===== config.mk =====
export PLATFORM = asap7
export DESIGN_NAME = pwm_scheduler_flat
export DESIGN_NICKNAME = d
export VERILOG_FILES = /design/src/rtl/pwm_scheduler_if.sv /design/src/rtl/pwm_scheduler.sv /design/src/flat_wrapper.sv
export SDC_FILE = /design/constraint.sdc
export NUM_CORES = 1
export LEC_CHECK = 0
export ABC_AREA = 0
export BUFFER_PORTS_ARGS = -buffer_cell BUFx2_ASAP7_75t_R
export CAP_MARGIN = 20
export CORE_ASPECT_RATIO = 1.5
export CORE_MARGIN = 3
export CORE_UTILIZATION = 30
export CORNER = BC
export DETAILED_ROUTE_END_ITERATION = 10
export SKIP_LAST_GASP = 1
export SYNTH_ARGS = -nofsm -noshare
export SYNTH_HDL_FRONTEND = slang
export SYNTH_SLANG_ARGS = --single-unit
export TNS_END_PERCENT = 20

===== constraint.sdc =====
# times in ps, capacitances in fF
create_clock -name i_clk -period 450 [get_ports i_clk]
set_clock_uncertainty 20 [all_clocks]
set_input_delay 67.5 -clock i_clk [delete_from_list [all_inputs] [get_ports i_clk]]
set_output_delay 67.5 -clock i_clk [all_outputs]
set_load 10 [all_outputs]

===== src/rtl/pwm_scheduler_if.sv =====
// Configuration and status bundle between the SPI register file and the PWM scheduler.
interface pwm_scheduler_if;
  logic [15:0] i_en_out;
  logic [15:0] i_en_pwm;
  logic [7:0]  i_duty;
  logic        i_cfg_stb;
  logic [15:0] o_out;
  logic        o_period_start;
  logic        o_pending;
  logic        o_running;

  // Register-file side: writes configuration, observes status.
  modport master (
    output i_en_out, i_en_pwm, i_duty, i_cfg_stb,
    input  o_out, o_period_start, o_pending, o_running
  );

  // Scheduler side.
  modport slave (
    input  i_en_out, i_en_pwm, i_duty, i_cfg_stb,
    output o_out, o_period_start, o_pending, o_running
  );
endinterface


===== src/rtl/pwm_scheduler.sv =====
// 16-channel PWM scheduler: prescaled 8-bit period counter with double-buffered
// configuration that only changes at period boundaries, keeping outputs glitch-free.
module pwm_scheduler #(
  parameter int unsigned CLK_DIV = 3000,
  parameter int unsigned DIV_W   = 12
) (
  input  logic            i_clk,
  input  logic            i_rst_n,
  pwm_scheduler_if.slave  bus
);

  localparam int unsigned CH_N  = 16;
  localparam int unsigned CNT_W = 8;

  localparam logic [DIV_W-1:0] PRESC_LAST = DIV_W'(CLK_DIV - 1);
  localparam logic [CNT_W-1:0] CNT_LAST   = '1;
  localparam logic [CNT_W-1:0] DUTY_FULL  = '1;

  typedef enum logic {
    IDLE = 1'b0,
    RUN  = 1'b1
  } state_t;

  state_t           state_q, state_d;
  logic [DIV_W-1:0] presc_q, presc_d;
  logic [CNT_W-1:0] cnt_q, cnt_d;
  logic [CH_N-1:0]  act_en_out_q, act_en_out_d;
  logic [CH_N-1:0]  act_en_pwm_q, act_en_pwm_d;
  logic [CNT_W-1:0] act_duty_q, act_duty_d;
  logic             pending_q, pending_d;
  logic [CH_N-1:0]  out_q, out_d;
  logic             period_start_q;

  logic tick;
  logic boundary;
  logic pwm_hi;

  // Prescaler tick and end-of-period detection (only meaningful while running).
  always_comb begin
    tick     = (state_q == RUN) && (presc_q == PRESC_LAST);
    boundary = tick && (cnt_q == CNT_LAST);
  end

  // Next-state logic: counters, shadow loads and pending-update tracking.
  always_comb begin
    state_d      = state_q;
    presc_d      = presc_q;
    cnt_d        = cnt_q;
    act_en_out_d = act_en_out_q;
    act_en_pwm_d = act_en_pwm_q;
    act_duty_d   = act_duty_q;
    pending_d    = pending_q;

    case (state_q)
      IDLE: begin
        presc_d   = '0;
        cnt_d     = '0;
        pending_d = 1'b0;
        if (bus.i_cfg_stb) begin
          act_en_out_d = bus.i_en_out;
          act_en_pwm_d = bus.i_en_pwm;
          act_duty_d   = bus.i_duty;
          if (bus.i_en_out != '0) begin
            state_d = RUN;
          end
        end
      end

      RUN: begin
        presc_d = tick ? '0 : presc_q + DIV_W'(1);
        if (tick) begin
          cnt_d = cnt_q + CNT_W'(1);
        end
        if (bus.i_cfg_stb) begin
          pending_d = 1'b1;
        end
        // A strobe on the boundary itself is applied immediately, never left pending.
        if (boundary && (pending_q || bus.i_cfg_stb)) begin
          act_en_out_d = bus.i_en_out;
          act_en_pwm_d = bus.i_en_pwm;
          act_duty_d   = bus.i_duty;
          pending_d    = 1'b0;
          if (bus.i_en_out == '0) begin
            state_d = IDLE;
            presc_d = '0;
            cnt_d   = '0;
          end
        end
      end

      default: begin
        state_d = IDLE;
      end
    endcase
  end

  // Channel outputs from the active shadow and the current count.
  always_comb begin
    pwm_hi = (act_duty_q == DUTY_FULL) || (cnt_q < act_duty_q);
    out_d  = act_en_out_q & (~act_en_pwm_q | {CH_N{pwm_hi}});
  end

  // State, shadows and registered outputs.
  always_ff @(posedge i_clk or negedge i_rst_n) begin
    if (!i_rst_n) begin
      state_q        <= IDLE;
      presc_q        <= '0;
      cnt_q          <= '0;
      act_en_out_q   <= '0;
      act_en_pwm_q   <= '0;
      act_duty_q     <= '0;
      pending_q      <= 1'b0;
      out_q          <= '0;
      period_start_q <= 1'b0;
    end else begin
      state_q        <= state_d;
      presc_q        <= presc_d;
      cnt_q          <= cnt_d;
      act_en_out_q   <= act_en_out_d;
      act_en_pwm_q   <= act_en_pwm_d;
      act_duty_q     <= act_duty_d;
      pending_q      <= pending_d;
      out_q          <= out_d;
      period_start_q <= boundary;
    end
  end

  // Status outputs are flop outputs driven straight to the bus.
  assign bus.o_out          = out_q;
  assign bus.o_period_start = period_start_q;
  assign bus.o_pending      = pending_q;
  assign bus.o_running      = (state_q == RUN);

endmodule


===== src/flat_wrapper.sv =====
// flat-port wrapper written by rule: the top's interface ports become plain ports
module pwm_scheduler_flat 
#(
  parameter int unsigned CLK_DIV = 3000,
  parameter int unsigned DIV_W   = 12
)
  (i_clk, i_rst_n, bus_i_en_out, bus_i_en_pwm, bus_i_duty, bus_i_cfg_stb, bus_o_out, bus_o_period_start, bus_o_pending, bus_o_running);
  pwm_scheduler_if bus_i ();
  input  logic i_clk;
  input  logic i_rst_n;
  input wire logic [$bits(bus_i.i_en_out)-1:0] bus_i_en_out;
  input wire logic [$bits(bus_i.i_en_pwm)-1:0] bus_i_en_pwm;
  input wire logic [$bits(bus_i.i_duty)-1:0] bus_i_duty;
  input wire logic [$bits(bus_i.i_cfg_stb)-1:0] bus_i_cfg_stb;
  output wire logic [$bits(bus_i.o_out)-1:0] bus_o_out;
  output wire logic [$bits(bus_i.o_period_start)-1:0] bus_o_period_start;
  output wire logic [$bits(bus_i.o_pending)-1:0] bus_o_pending;
  output wire logic [$bits(bus_i.o_running)-1:0] bus_o_running;
  assign bus_i.i_en_out = bus_i_en_out;
  assign bus_i.i_en_pwm = bus_i_en_pwm;
  assign bus_i.i_duty = bus_i_duty;
  assign bus_i.i_cfg_stb = bus_i_cfg_stb;
  assign bus_o_out = bus_i.o_out;
  assign bus_o_period_start = bus_i.o_period_start;
  assign bus_o_pending = bus_i.o_pending;
  assign bus_o_running = bus_i.o_running;
  pwm_scheduler #(.CLK_DIV(CLK_DIV), .DIV_W(DIV_W)) u_core (.i_clk(i_clk), .i_rst_n(i_rst_n), .bus(bus_i));
endmodule

===== asap7_excerpts/config.mk =====
# Some lines of asap7/config.mk
# The design's config.mk overrides what is set with ?=.
export DONT_USE_CELLS          = *x1p*_ASAP7* *xp*_ASAP7*
export DONT_USE_CELLS          += SDF* ICG*
export IO_PLACER_H             ?= M4
export IO_PLACER_V             ?= M5
export MIN_ROUTING_LAYER       ?= M2
export MIN_CLK_ROUTING_LAYER   ?= M4
export MAX_ROUTING_LAYER       ?= M7

===== asap7_excerpts/tech.lef =====
# Some lines of asap7/lef/asap7_tech_1x_201209.lef
LAYER M2
  TYPE ROUTING ;
  DIRECTION HORIZONTAL ;
  WIDTH 0.018 ;
  PITCH 0.045 0.036 ;
END M2
LAYER M3
  TYPE ROUTING ;
  DIRECTION VERTICAL ;
  PITCH 0.036 ;
  WIDTH 0.018 ;
END M3
LAYER M4
  TYPE ROUTING ;
  DIRECTION HORIZONTAL ;
  PITCH 0.048 ;
  WIDTH 0.024 ;
END M4
LAYER M5
  TYPE ROUTING ;
  DIRECTION VERTICAL ;
  PITCH 0.048 ;
  WIDTH 0.024 ;
END M5
LAYER M6
  TYPE ROUTING ;
  DIRECTION HORIZONTAL ;
  PITCH 0.064 ;
  WIDTH 0.032 ;
END M6
LAYER M7
  TYPE ROUTING ;
  DIRECTION VERTICAL ;
  PITCH 0.064 ;
  WIDTH 0.032 ;
  TYPE ROUTING ;
  DIRECTION VERTICAL ;
END M7
# Some lines of asap7/lef/asap7sc7p5t_28_R_1x_220121a.lef
SITE asap7sc7p5t
  CLASS CORE ;
  SIZE 0.054 BY 0.270 ;
END asap7sc7p5t

===== asap7_excerpts/setRC.tcl =====
# Some lines of asap7/setRC.tcl
# Resistance in kohm and capacitance in fF, per um of wire. Final timing uses extracted values instead.
set_layer_rc -layer M2 -resistance 4.62311E-02 -capacitance 1.84542E-01
set_layer_rc -layer M3 -resistance 3.63251E-02 -capacitance 1.53955E-01
set_layer_rc -layer M4 -resistance 2.03083E-02 -capacitance 1.89434E-01
set_layer_rc -layer M5 -resistance 1.93005E-02 -capacitance 1.71593E-01
set_layer_rc -layer M6 -resistance 1.18619E-02 -capacitance 1.76146E-01
set_layer_rc -layer M7 -resistance 1.25311E-02 -capacitance 1.47030E-01
set_wire_rc -signal -resistance 3.23151E-02 -capacitance 1.73323E-01
set_wire_rc -clock -resistance 5.13971E-02 -capacitance 1.44549E-01

===== asap7_excerpts/cells.lib =====
/* An excerpt, not the whole library; the values are those that the flow read. Cells: for some kinds
   of gate, the type with the most total area after synthesis of run 1. Some cells of the worst
   setup path after synthesis of run 1 are included. Delay tables are given for some arcs of that
   path, cut to the rows and columns near its slews and loads. Further tables are examples, with
   their first few index points only. All files have the units and conditions of the first.
   Everything else is left out. */
/* asap7/lib/NLDM/asap7sc7p5t_AO_RVT_FF_nldm_211120.lib.gz */
library (asap7sc7p5t_AO_RVT_FF_nldm_211120) {
  delay_model : table_lookup;
  capacitive_load_unit (1,ff);
  leakage_power_unit : "1pW";
  time_unit : "1ps";
  voltage_unit : "1V";
  input_threshold_pct_fall : 50;
  input_threshold_pct_rise : 50;
  nom_temperature : 0;
  nom_voltage : 0.77;
  output_threshold_pct_fall : 50;
  output_threshold_pct_rise : 50;
  slew_lower_threshold_pct_fall : 10;
  slew_lower_threshold_pct_rise : 10;
  slew_upper_threshold_pct_fall : 90;
  slew_upper_threshold_pct_rise : 90;
  operating_conditions (PVT_0P77V_0C) {
    process : 1;
    temperature : 0;
    voltage : 0.77;
  }
  lu_table_template (delay_template_7x7_x1) {
    variable_1 : input_net_transition;
    variable_2 : total_output_net_capacitance;
  }
  cell (AO21x1_ASAP7_75t_R) {
    area : 0.08748;
    leakage_power () {
      value : 82.0151;
    }
    pin (Y) {
      direction : output;
      function : "(A1 * A2) + (B)";
    }
    pin (A1) {
      direction : input;
      capacitance : 0.620008;
    }
    pin (A2) {
      direction : input;
      capacitance : 0.634173;
    }
    pin (B) {
      direction : input;
      capacitance : 0.634463;
    }
  }
  cell (AO21x2_ASAP7_75t_R) {
    area : 0.10206;
    pin (Y) {
      direction : output;
      function : "(A1 * A2) + (B)";
      timing () {
        related_pin : "A2";
        timing_sense : positive_unate;
        timing_type : combinational;
        cell_rise (delay_template_7x7_x1) {
          index_1 ("5, 10, 20");
          index_2 ("1.44, 2.88");
          values ( \
            "15.0702, 17.6039", \
            "16.5757, 19.0694", \
            "19.1779, 21.6981" \
          );
        }
      }
    }
    pin (A1) {
      direction : input;
      capacitance : 0.619635;
    }
    pin (A2) {
      direction : input;
      capacitance : 0.635558;
    }
    pin (B) {
      direction : input;
      capacitance : 0.635811;
    }
  }
}
/* asap7/lib/NLDM/asap7sc7p5t_INVBUF_RVT_FF_nldm_220122.lib.gz */
library (asap7sc7p5t_INVBUF_RVT_FF_nldm_211120) {
  lu_table_template (delay_template_7x7_x1) {
    variable_1 : input_net_transition;
    variable_2 : total_output_net_capacitance;
  }
  cell (BUFx6f_ASAP7_75t_R) {
    area : 0.1458;
    pin (Y) {
      direction : output;
      function : "A";
      timing () {
        related_pin : "A";
        timing_sense : positive_unate;
        timing_type : combinational;
        cell_rise (delay_template_7x7_x1) {
          index_1 ("10, 20, 40");
          index_2 ("5.76, 11.52, 23.04");
          values ( \
            "14.4453, 17.3573, 22.7503", \
            "17.0001, 19.9247, 25.3504", \
            "20.5212, 23.5191, 28.9429" \
          );
        }
      }
    }
    pin (A) {
      direction : input;
      capacitance : 1.33316;
    }
  }
  cell (INVx1_ASAP7_75t_R) {
    area : 0.04374;
    leakage_power () {
      value : 32.6162;
    }
    pin (Y) {
      direction : output;
      function : "!A";
    }
    pin (A) {
      direction : input;
      capacitance : 0.683716;
    }
  }
}
/* asap7/lib/NLDM/asap7sc7p5t_OA_RVT_FF_nldm_211120.lib.gz */
library (asap7sc7p5t_OA_RVT_FF_nldm_211120) {
  cell (OA21x2_ASAP7_75t_R) {
    area : 0.10206;
    leakage_power () {
      value : 118.393;
    }
    pin (Y) {
      direction : output;
      function : "(A1 * B) + (A2 * B)";
    }
    pin (A1) {
      direction : input;
      capacitance : 0.618357;
    }
    pin (A2) {
      direction : input;
      capacitance : 0.64849;
    }
    pin (B) {
      direction : input;
      capacitance : 0.636321;
    }
  }
}
/* asap7/lib/NLDM/asap7sc7p5t_SIMPLE_RVT_FF_nldm_211120.lib.gz */
library (asap7sc7p5t_SIMPLE_RVT_FF_nldm_250407) {
  lu_table_template (delay_template_7x7) {
    variable_1 : input_net_transition;
    variable_2 : total_output_net_capacitance;
  }
  cell (AND3x1_ASAP7_75t_R) {
    area : 0.08748;
    cell_leakage_power : 64.4823;
    leakage_power () {
      value : 64.4823;
    }
    pin (Y) {
      direction : output;
      function : "(A * B * C)";
    }
    pin (A) {
      direction : input;
      capacitance : 0.653322;
    }
    pin (B) {
      direction : input;
      capacitance : 0.612447;
    }
    pin (C) {
      direction : input;
      capacitance : 0.645417;
    }
  }
  cell (NAND2x2_ASAP7_75t_R) {
    area : 0.1458;
    pin (Y) {
      direction : output;
      function : "(!A) + (!B)";
      timing () {
        related_pin : "A";
        timing_sense : negative_unate;
        timing_type : combinational;
        cell_rise (delay_template_7x7) {
          index_1 ("10, 20, 40");
          index_2 ("2.88, 5.76");
          values ( \
            "11.3785, 15.3199", \
            "14.6549, 18.7669", \
            "19.5022, 24.8643" \
          );
        }
      }
    }
    pin (A) {
      direction : input;
      capacitance : 2.09909;
    }
    pin (B) {
      direction : input;
      capacitance : 2.22176;
    }
  }
  cell (OR5x1_ASAP7_75t_R) {
    area : 0.11664;
    pin (Y) {
      direction : output;
      function : "(A) + (B) + (C) + (D) + (E)";
      timing () {
        related_pin : "A";
        timing_sense : positive_unate;
        timing_type : combinational;
        cell_fall (delay_template_7x7) {
          index_1 ("20, 40");
          index_2 ("1.44, 2.88, 5.76");
          values ( \
            "31.511, 36.6507, 45.1517", \
            "36.5633, 41.723, 50.2192" \
          );
        }
      }
    }
    pin (A) {
      direction : input;
      capacitance : 0.56734;
    }
    pin (B) {
      direction : input;
      capacitance : 0.522478;
    }
    pin (C) {
      direction : input;
      capacitance : 0.520474;
    }
    pin (D) {
      direction : input;
      capacitance : 0.52088;
    }
    pin (E) {
      direction : input;
      capacitance : 0.561649;
    }
  }
}
/* asap7/lib/NLDM/asap7sc7p5t_SEQ_RVT_FF_nldm_220123.lib */
library (asap7sc7p5t_SEQ_RVT_FF_nldm_220123) {
  lu_table_template (delay_template_7x7) {
    variable_1 : input_net_transition;
    variable_2 : total_output_net_capacitance;
  }
  power_lut_template (passive_power_template_7x1) {
    variable_1 : input_transition_time;
  }
  cell (DFFASRHQNx1_ASAP7_75t_R) {
    area : 0.37908;
    leakage_power () {
      value : 190.671;
    }
    pin (QN) {
      direction : output;
      function : "IQN";
      timing () {
        related_pin : "CLK";
        timing_sense : non_unate;
        timing_type : rising_edge;
        cell_fall (delay_template_7x7) {
          index_1 ("5, 10");
          index_2 ("2.88, 5.76");
          values ( \
            "46.7566, 56.3899", \
            "48.2945, 57.9249" \
          );
        }
      }
    }
    pin (CLK) {
      direction : input;
      capacitance : 0.503152;
      internal_power () {
        when : "(!D * !RESETN * !SETN * !QN)";
        rise_power (passive_power_template_7x1) {
          index_1 ("5, 10, 20");
          values ( \
            "0.3345, 0.32966, 0.324972" \
          );
        }
      }
    }
    pin (D) {
      direction : input;
      capacitance : 0.623429;
    }
    pin (RESETN) {
      direction : input;
      capacitance : 0.802909;
    }
    pin (SETN) {
      direction : input;
      capacitance : 1.16446;
    }
    ff (IQN,IQNN) {
      clear : "!SETN";
      clocked_on : "CLK";
      next_state : "!D";
      preset : "!RESETN";
    }
  }
}

Cells and area after synthesis of run 1, for the excerpt's cell types:

Instances and area
* DFFASRHQNx1: count 79, area of all instances 29.947 µm²
* AND3x1: count 51, area of all instances 4.461 µm²
* AO21x1: count 40, area of all instances 3.499 µm²
* INVx1: count 67, area of all instances 2.931 µm²
* OA21x2: count 16, area of all instances 1.633 µm²
* OR5x1: count 6, area of all instances 0.700 µm²
* BUFx6f: count 4, area of all instances 0.583 µm²
* AO21x2: count 2, area of all instances 0.204 µm²
* NAND2x2: count 1, area of all instances 0.146 µm²
* types not in the excerpt (21): count 85, area of all instances 9.040 µm²
* total: count 351, area of all instances 53.144 µm²

Worst setup path after synthesis of run 1, arc by arc:

OpenSTA, ideal clock, no wires.

* path type: register -> register
* launch clock arrival: 0.0 ps

Arc by arc
* DFFASRHQNx1: arc CLK->QN, edges rise->fall, input transition 0.0 ps, load 4.81 fF, cell delay 51.7 ps, arrival at the output 51.7 ps
* OR5x1: arc A->Y, edges fall->fall, input transition 36.0 ps, load 3.06 fF, cell delay 41.2 ps, arrival at the output 92.9 ps
* OR3x1: arc B->Y, edges fall->fall, input transition 23.7 ps, load 1.97 fF, cell delay 27.3 ps, arrival at the output 120.2 ps
* OR4x2: arc C->Y, edges fall->fall, input transition 14.8 ps, load 5.41 fF, cell delay 40.8 ps, arrival at the output 161.0 ps
* NAND2x2: arc A->Y, edges fall->rise, input transition 22.5 ps, load 5.33 fF, cell delay 18.9 ps, arrival at the output 179.8 ps
* BUFx6f: arc A->Y, edges rise->rise, input transition 23.7 ps, load 6.34 fF, cell delay 17.9 ps, arrival at the output 197.8 ps
* AO21x2: arc A2->Y, edges rise->rise, input transition 10.2 ps, load 0.62 fF, cell delay 15.2 ps, arrival at the output 213.0 ps

* arrival: 213.0 ps
* required time: 415.4 ps
* path slack: 202.4 ps

==> results of run 1 <==
## flip-flops by register name (all words and copies together), names as in the netlist
signal	cells
u_core.act_duty_q	8
u_core.act_en_pwm_q	16
u_core.bus.o_pending	1
u_core.bus.o_running	1
u_core.act_en_out_q	16
u_core.presc_q	12
u_core.bus.o_period_start	1
u_core.cnt_q	8
u_core.bus.o_out	16
## area by class of cell
cell class              instances  area (um^2)  area share, %
inverters                      67         2.93           4.51
flip-flops and latches         79         29.9           46.1
tie cells                      79         3.46           5.32
clock buffers                  11         1.39           2.13
clock inverters                 5        0.452          0.696
multi-input cells             188         18.7           28.8
well taps                     118         3.44           5.30
repair buffers                 63         4.62           7.12
## path summary, 6_finish.rpt
check / to / slack (ps) / depth (start not counted)
setup / recovery: u_core.act_en_out_q[4] / 95 / 5
max in group asynchronous: u_core.cnt_q[1] / 291 / 2
min in group asynchronous: u_core.bus.o_out[10] / 17 / 1
setup reg to reg: u_core.act_en_out_q[4] / 95 / 5
hold / removal: u_core.act_en_pwm_q[6] / 10 / 2
hold reg to reg: u_core.bus.o_out[3] / 22 / 2
## worst max-delay path, delay by kind of cell (launching register included)
family	cells	cell delay, ps
flip-flops	1	58
AO/OA/AOI/OAI	1	30
AND/OR/NAND/NOR	4	223
## cells by family (layout without fill, tap and decap cells)
kind of cell | Yosys count | count (layout) | share of synthesized area [%]
other cells | 1 | 79 | 0.0823
xor+xnor | 10 | 10 | 3.02
fa+ha+maj | 1 | 1 | 0.247
simple gates | 106 | 106 | 18.6
buf+inv | 83 | 146 | 8.40
flops | 79 | 79 | 56.4
compound gates | 71 | 71 | 13.3
## synthesized netlist by cell type (3+ instances only)
library cell / count / area share, %
AND2x2: 10 / 1.6
AND3x1: 51 / 8.4
AO21x1: 40 / 6.6
BUFx2: 7 / 0.96
BUFx3: 5 / 0.82
BUFx6f: 4 / 1.1
DFFASRHQNx1: 79 / 56
INVx1: 67 / 5.5
NAND2x1: 9 / 1.5
NOR2x1: 5 / 0.82
OA211x2: 4 / 0.88
OA21x2: 16 / 3.1
OAI21x1: 3 / 0.66
OR2x2: 3 / 0.49
OR3x1: 9 / 1.5
OR4x1: 6 / 1.2
OR4x2: 3 / 0.66
OR5x1: 6 / 1.3
XNOR2x2: 8 / 2.4
## metrics by stage
stage	hold slack [ps]	utilization [%]	std cells	total power, mW	cell area (um^2)
after global placement	23.9	36.7	594	0.391	63.1
after detailed placement	24.3	36.7	594	0.392	63.1
after global routing	6.80	37.7	610	0.589	64.9
after floorplan	23.2	-	429	0.363	56.6
final	9.93	37.7	610	0.571	64.9
after CTS	7.67	37.7	610	0.574	64.9
## layer usage
metal  vias to the layer above  wire (um)
M2                        1974        390
M6                           0          0
M1                        1350          -
M7                           -          0
M4                          48        121
M3                         179        574
M5                           2         97
## power breakdown
group          switching [mW]  internal (mW)
Combinational          0.0662         0.0628
Clock                  0.0994         0.0854
Sequential             0.0239          0.233
Total                   0.189          0.381
==> impl_metrics.toml, run 1 <==
[timing]
tns_ps = 0
hold_violations = 0
fmax_ghz = 2.82
final.setup.worst_slack_ps = 95.4
tightestPinTransition_ps = 152
slew_headroom_pct = 52.6
finalSetupViolCount = 0
post-route-period-util_pct = 78.8
finalMaxSlewViolations = 0
rsz0062_at_grt = "false"
period_needed_ps = 355

[power_and_ir_drop]
p_per_area_nw_per_um2 = 8790
cellLeakagePower_nw = 28.6
peakVddDrop_mv = 3.60

[floorplan]
placementRows = 59
initial_core_util_pct = 30.9
die-width_um = 16.9
dieArea_um2 = 376
core_um2 = 172
ios = 62
die_h_um = 22.3

[critical_path]
cp-start-kind = "flop"
rr_startpoint = "u_core.bus.o_running"
end_kind = "flop"
crit_type = "reg2reg"
path_max_fanout = 42
path_cells = "OR5x1 > OR3x1 > OR4x2 > NAND2x2 > AO21x2"
crit_start = "u_core.bus.o_running"
critPathMaxStageDelay_ps = 76
arrival_ps = 369
crit_required_ps = 464
slowest_stage = "NAND2x2"

[grt]
grt_pass1_wl_um = 1820
grtUsageTotal_pct = 3.82
use_m4_pct = 1.76
top_usage_layer = "M3"
grt_overflow = 0
globalRoutem3Util_pct = 7.46
use_m2_pct = 7.13
grt_pass1_vias = 3459
grt_start_max_net_pins = 47

[placed_design]
dp_hpwl_um = 880
port_buffers = 61
dp_slack_ps = 100
gp_congestion = 0.525

[clock_network]
cts_tree = "done"
cts_setup_buffers = 0
clock_latency_ps = 48
cts.clk_slew.worst_paths_ps = 20
ctsHoldBuffers = 0
cts_resized = 0
cts_buffers = 9
cts.sinks = 79
root_buffer = "BUFx4"
cts.path.max_buffers = 2
h-tree-depth = 3

[min_path]
min_from = "bus_i_en_pwm[6]"
holdCritPathClass = "in2reg"

[detailed_routing]
wirelength_um = 1180
drc = 0
drtPass1Iterations = 4
initialDrtViolationCount = 104
postRouteAntennaNets = 0
num_vias = 3553
viasPerCell = 5.82
wl_per_cell_um = 1.94

[final_layout]
insertedDiodeCount = 0
area_growth_pct = 22.2
fill_cells = 890
layout_common_cells = "DFFASRHQNx1 (79), TIEHIx1 (79), INVx1 (67)"
drive_gt1_share_pct = 27.0
final_nets = 530

[logic_synthesis]
synth-async-reset-ratio_pct = 100
yosys_warnings = 1
ys.flop_type = "DFFASRHQNx1"
syn_area_um2 = 53.1
ys_seq_elements = 79
postSynthCellCount = 351
avgSynthCellArea_um2 = 0.151
ys_types = 30
seq_area_frac_synth_pct = 56.4

[outcome]
outcome = "finished, final reports clean"

[job]
max_cap_viol_count = 0
No activity file was read; power rests on OpenSTA's default activity.
==> run 2, diff against run 1 <==
clock period = 290 ps   (was 450 ps; I/O delays follow)
==> run 2 against run 1 <==
Sequential cell count unchanged; routed wire length increased by 4.9%; utilization increased by 3.9 points; via count increased by 12%; combinational power increased by 75%; first-iteration DRC count decreased by 18%; critical endpoint is now u_core.act_en_pwm_q[11]; largest power group unchanged.
==> impl_metrics.toml, run 2 (synthesized netlist as in run 1, its figures left out) <==
[placed_design]
dp_hpwl_um = 910
dpl_cell_area_um2 = 64.0
gp_congestion = 0.534
port_buffers = 61

[clock_network]
cts.clk_slew.worst_paths_ps = 19
cts_setup_buffers = 0
cts_resized = 0
clock_latency_ps = 48
root_buffer = "BUFx4"
cts_tree = "done"
cts.sinks = 79
h-tree-depth = 3
cts_buffers = 9
cts.path.max_buffers = 2

[min_path]
holdCritPathClass = "in2reg"
holdPathStages = 3
whs_endpoint = "u_core.act_duty_q[7]"
min_from = "bus_i_duty[7]"

[timing]
slew_headroom_pct = 76.2
finalSetupViolCount = 0
hold_violations = 0
period_needed_ps = 269
rsz0062_at_grt = "false"
fmax_ghz = 3.72
tightestPinTransition_ps = 76.1
post-route-period-util_pct = 92.7
tns_ps = 0
finalMaxSlewViolations = 0

[outcome]
outcome = "finished, final reports clean"

[critical_path]
crit_type = "reg2reg"
path_cells = "OR5x1 > OR3x1 > OR4x2 > BUFx3 > AND3x1 > AO21x1"
cp-start-kind = "flop"
slowest_stage = "DFFASRHQNx1"
rr_startpoint = "u_core.cnt_q[1]"
arrival_ps = 293
rrSetupSlack_ps = 21
critPathMaxStageDelay_ps = 50
reg2reg_depth = 6
end_kind = "flop"
path_max_fanout = 41
crit_required_ps = 314
r2r-end = "u_core.act_en_pwm_q[11]"

[final_layout]
area_growth_pct = 35.0
final_nets = 620
drive_gt1_share_pct = 38.3
layout_commonest_cell = "BUFx2"
fill_cells = 865
design_area_um2 = 71.7
insertedDiodeCount = 0
layout_common_cells = "BUFx2 (142), DFFASRHQNx1 (79), TIEHIx1 (79)"

[detailed_routing]
wl_m2_um = 399
postRouteAntennaNets = 0
wl_m4_um = 134
initialDrtViolationCount = 85
num_vias = 3972
drtPass1Iterations = 2
viasPerCell = 5.67
drc = 0
route.m3.wl_um = 618
wl_per_cell_um = 1.77
wirelength_um = 1240

[power_and_ir_drop]
pwr-share-clk_pct = 31.2
cellLeakagePower_nw = 33.4
p_sw_mw = 0.295
pwr-share-seq_pct = 44.0
switching_share_pct = 32.4
p_int_mw = 0.615
p_per_area_nw_per_um2 = 12700
peakVddDrop_mv = 4.20
pwr-share-comb_pct = 24.8

[floorplan]
placementRows = 59
dieArea_um2 = 376
core_um2 = 172
initial_core_util_pct = 30.9
ios = 62
die_h_um = 22.3
die-width_um = 16.9

[grt]
grtUsageTotal_pct = 4.00
grt_start_max_net_pins = 42
grt_overflow = 0
grt_pass1_vias = 3839
grt_pass1_wl_um = 1930

[job]
max_cap_viol_count = 0
run 2: metal layers:
metal  track usage, %  up-vias
M2               7.27     2178
M3               8.13      204
M4               1.97       58
M7                  0        -
M6                  0        0
M5               2.21        2
M1                  -     1530
run 2: final cells by class:
class | instances | area [um^2] | area share, %
timing repair buffer | 153 | 11.4 | 15.9
clock buffer | 12 | 1.50 | 2.09
inverter | 67 | 2.93 | 4.09
clock inverter | 4 | 0.321 | 0.447
tap | 118 | 3.44 | 4.80
tie | 79 | 3.46 | 4.82
sequential | 79 | 29.9 | 41.8
multi-input combinational | 188 | 18.7 | 26.1
run 2: power by group through the flow:
stage / sequential (mW) / combinational [mW] / clock, mW
floorplan: 0.403 / 0.159 / 0
global placement: 0.408 / 0.201 / 0
detailed placement: 0.409 / 0.202 / 0
CTS: 0.400 / 0.227 / 0.287
global route: 0.403 / 0.236 / 0.299
finish: 0.400 / 0.226 / 0.284
run 2: worst max path at each step:
stage / start / endpoint / slack, ps / depth (start not counted)
final: u_core.cnt_q[1] / u_core.act_en_pwm_q[11] / 21 / 6
after global routing: u_core.cnt_q[1] / u_core.act_en_out_q[13] / 15 / 6
after CTS: u_core.cnt_q[1] / u_core.act_duty_q[6] / 24 / 6
after detailed placement: u_core.cnt_q[1] / u_core.act_en_pwm_q[1] / 27 / 6
after global placement: u_core.cnt_q[1] / u_core.act_en_pwm_q[7] / 31 / 6
after floorplan: u_core.bus.o_running / u_core.act_en_out_q[3] / 42 / 6
run 2: worst max-delay path, delay by kind of cell (launching register included):
kind                   cells  cell delay [ps]
DFF                        1               50
and+or+nand+nor            4              132
buffers and inverters      1               37
AOI/OAI and AO/OA          1               16
run 2: timing repair:
item / 4_1_cts / 5_1_grt
setup endpoints to repair: 0 / 0
hold buffers: 80 / 1
endpoints found under the hold margin: 63 / 1
run 2: per-stage QoR:
stage	util (%)	setup WS, ps	std cells	hold slack [ps]	total power [mW]
3_3_place_gp	37.2	30.6	603	24.2	0.608
5_1_grt	41.7	14.8	700	0.759	0.938
4_1_cts	41.6	23.8	699	0.695	0.913
3_5_place_dp	37.2	26.5	603	24.3	0.611
2_1_floorplan	-	42.4	429	6.60	0.563
6_report	41.7	21.1	700	1.53	0.909
==> run 3, diff against run 2 <==
CORE_ASPECT_RATIO = 1.75   (was 1.5)
==> run 3 against run 2 <==
Final cell count grew 1.6%; global-route usage is essentially flat; utilization barely moved; worst hold slack improved by 6.8 ps; combinational power hardly changed.
==> impl_metrics.toml, run 3 (synthesized netlist as in run 1, its figures left out) <==
[clock_network]
cts_tree = "done"
cts.path.max_buffers = 2
cts.sinks = 79
clock_latency_ps = 49
cts_buffers = 9
root_buffer = "BUFx4"
h-tree-depth = 3
cts.clk_slew.worst_paths_ps = 20

[grt]
grt_overflow = 0
grt_pass1_wl_um = 1950
grtUsageTotal_pct = 4.01
grt_start_max_net_pins = 42
grt_pass1_vias = 3886

[floorplan]
dieArea_um2 = 379
ios = 62
placementRows = 64
die_h_um = 23.6
die-width_um = 16.1
initial_core_util_pct = 30.8
core_um2 = 173

[detailed_routing]
drtPass1Iterations = 4
wl_per_cell_um = 1.75
wl_m4_um = 114
wl_m2_um = 379
postRouteAntennaNets = 0
initialDrtViolationCount = 75
num_vias = 3931
top_layer_used = "M5"
route.m3.wl_um = 655
wirelength_um = 1240
drc = 0
viasPerCell = 5.53

[critical_path]
crit_end = "u_core.act_duty_q[6]"
crit_type = "reg2reg"
arrival_ps = 299
crit_start = "u_core.cnt_q[0]"
cp-start-kind = "flop"
rrSetupSlack_ps = 15
path_max_fanout = 41
r2r-end = "u_core.act_duty_q[6]"
end_kind = "flop"
rr_startpoint = "u_core.cnt_q[0]"
reg2reg_depth = 6
crit_required_ps = 314

[placed_design]
dpl_cell_area_um2 = 64.3
port_buffers = 61
gp_congestion = 0.522
dp_hpwl_um = 931

[final_layout]
utilization_pct = 41.7
regArea_um2 = 29.9
drive_gt1_share_pct = 38.4
design_area_um2 = 72.0
insertedDiodeCount = 0
area_growth_pct = 35.5
fill_cells = 902
multiInputGateArea_um2 = 18.7
layout_common_cells = "BUFx2 (144), DFFASRHQNx1 (79), TIEHIx1 (79)"
layout_commonest_cell = "BUFx2"
final_nets = 621

[power_and_ir_drop]
power_mw = 0.874
cellLeakagePower_nw = 33.1
p_per_area_nw_per_um2 = 12100
peakVddDrop_mv = 3.55

[timing]
hold_violations = 0
finalMaxSlewViolations = 0
tns_ps = 0
tightestPinTransition_ps = 136
post-route-period-util_pct = 94.7
fmax_ghz = 3.64
slew_headroom_pct = 57.7
period_needed_ps = 275
timing.hold.ws_ps = 8.28
rsz0062_at_grt = "false"
finalSetupViolCount = 0

[min_path]
holdCritPathClass = "in2async"

[job]
max_cap_viol_count = 0

[outcome]
outcome = "finished, final reports clean"
-- run 3: cell count changes in the layout (fill, tap and decap cells not counted) --
| cell | delta |
|---|---|
| BUFx12 | -1 |
| BUFx2 | +2 |
| BUFx8 | -2 |
| CKINVDCx5p33 | +1 |
| INVx5 | +1 |
-- run 3: power by group --
group	switching [mW]	internal, mW	leakage [nW]
Clock	0.154	0.0929	1.13
Combinational	0.111	0.117	23.2
Sequential	0.0372	0.362	8.77
-- run 3: routing by layer --
metal,up-vias,GRT usage [%]
M7,-,0
M6,0,0
M5,0,2.35
M4,55,1.84
M3,178,8.74
M2,2166,6.55
M1,1532,-
-- run 3: metrics by stage --
stage | setup slack (ps) | std cells
floorplan | 42.4 | 429
global placement | 25.6 | 613
detailed placement | 24.3 | 613
CTS | 18.6 | 711
global route | 11.3 | 711
finish | 15.5 | 711
-- run 3: final cells by class --
cell class	instances	area share (%)
Timing Repair Buffer	154	16.0
Clock buffer	10	1.38
Clock inverter	6	1.03
Multi-Input combinational cell	188	26.0
Sequential cell	79	41.6
Inverter	67	4.07
Tap cell	128	5.18
Tie cell	79	4.80
-- run 3: critical path, cell delays in order (launching register included) --
cell and delay (ps):
DFFASRHQNx1 54, OR5x1 46, OR3x1 28, OR4x2 36, BUFx3 34, AND3x1 23, AO21x1 16
-- run 3: how the worst min path moves through the flow --
stage	end	slack, ps	cells past startpoint
after floorplan	u_core.act_duty_q[0]	7	0
after global placement	u_core.bus.o_out[3]	24	2
after detailed placement	u_core.bus.o_out[3]	25	2
after CTS	u_core.act_en_pwm_q[2]	7	4
after global routing	u_core.act_en_pwm_q[4]	6	4
final	u_core.presc_q[1]	8	2
-- run 3: what timing repair did --
| action | in CTS | in global routing |
|---|---|---|
| hold buffers | 82 | 0 |
| setup buffers | 0 | 0 |
| gates resized for setup | 0 | 0 |
| hold endpoints to repair | 62 | 0 |
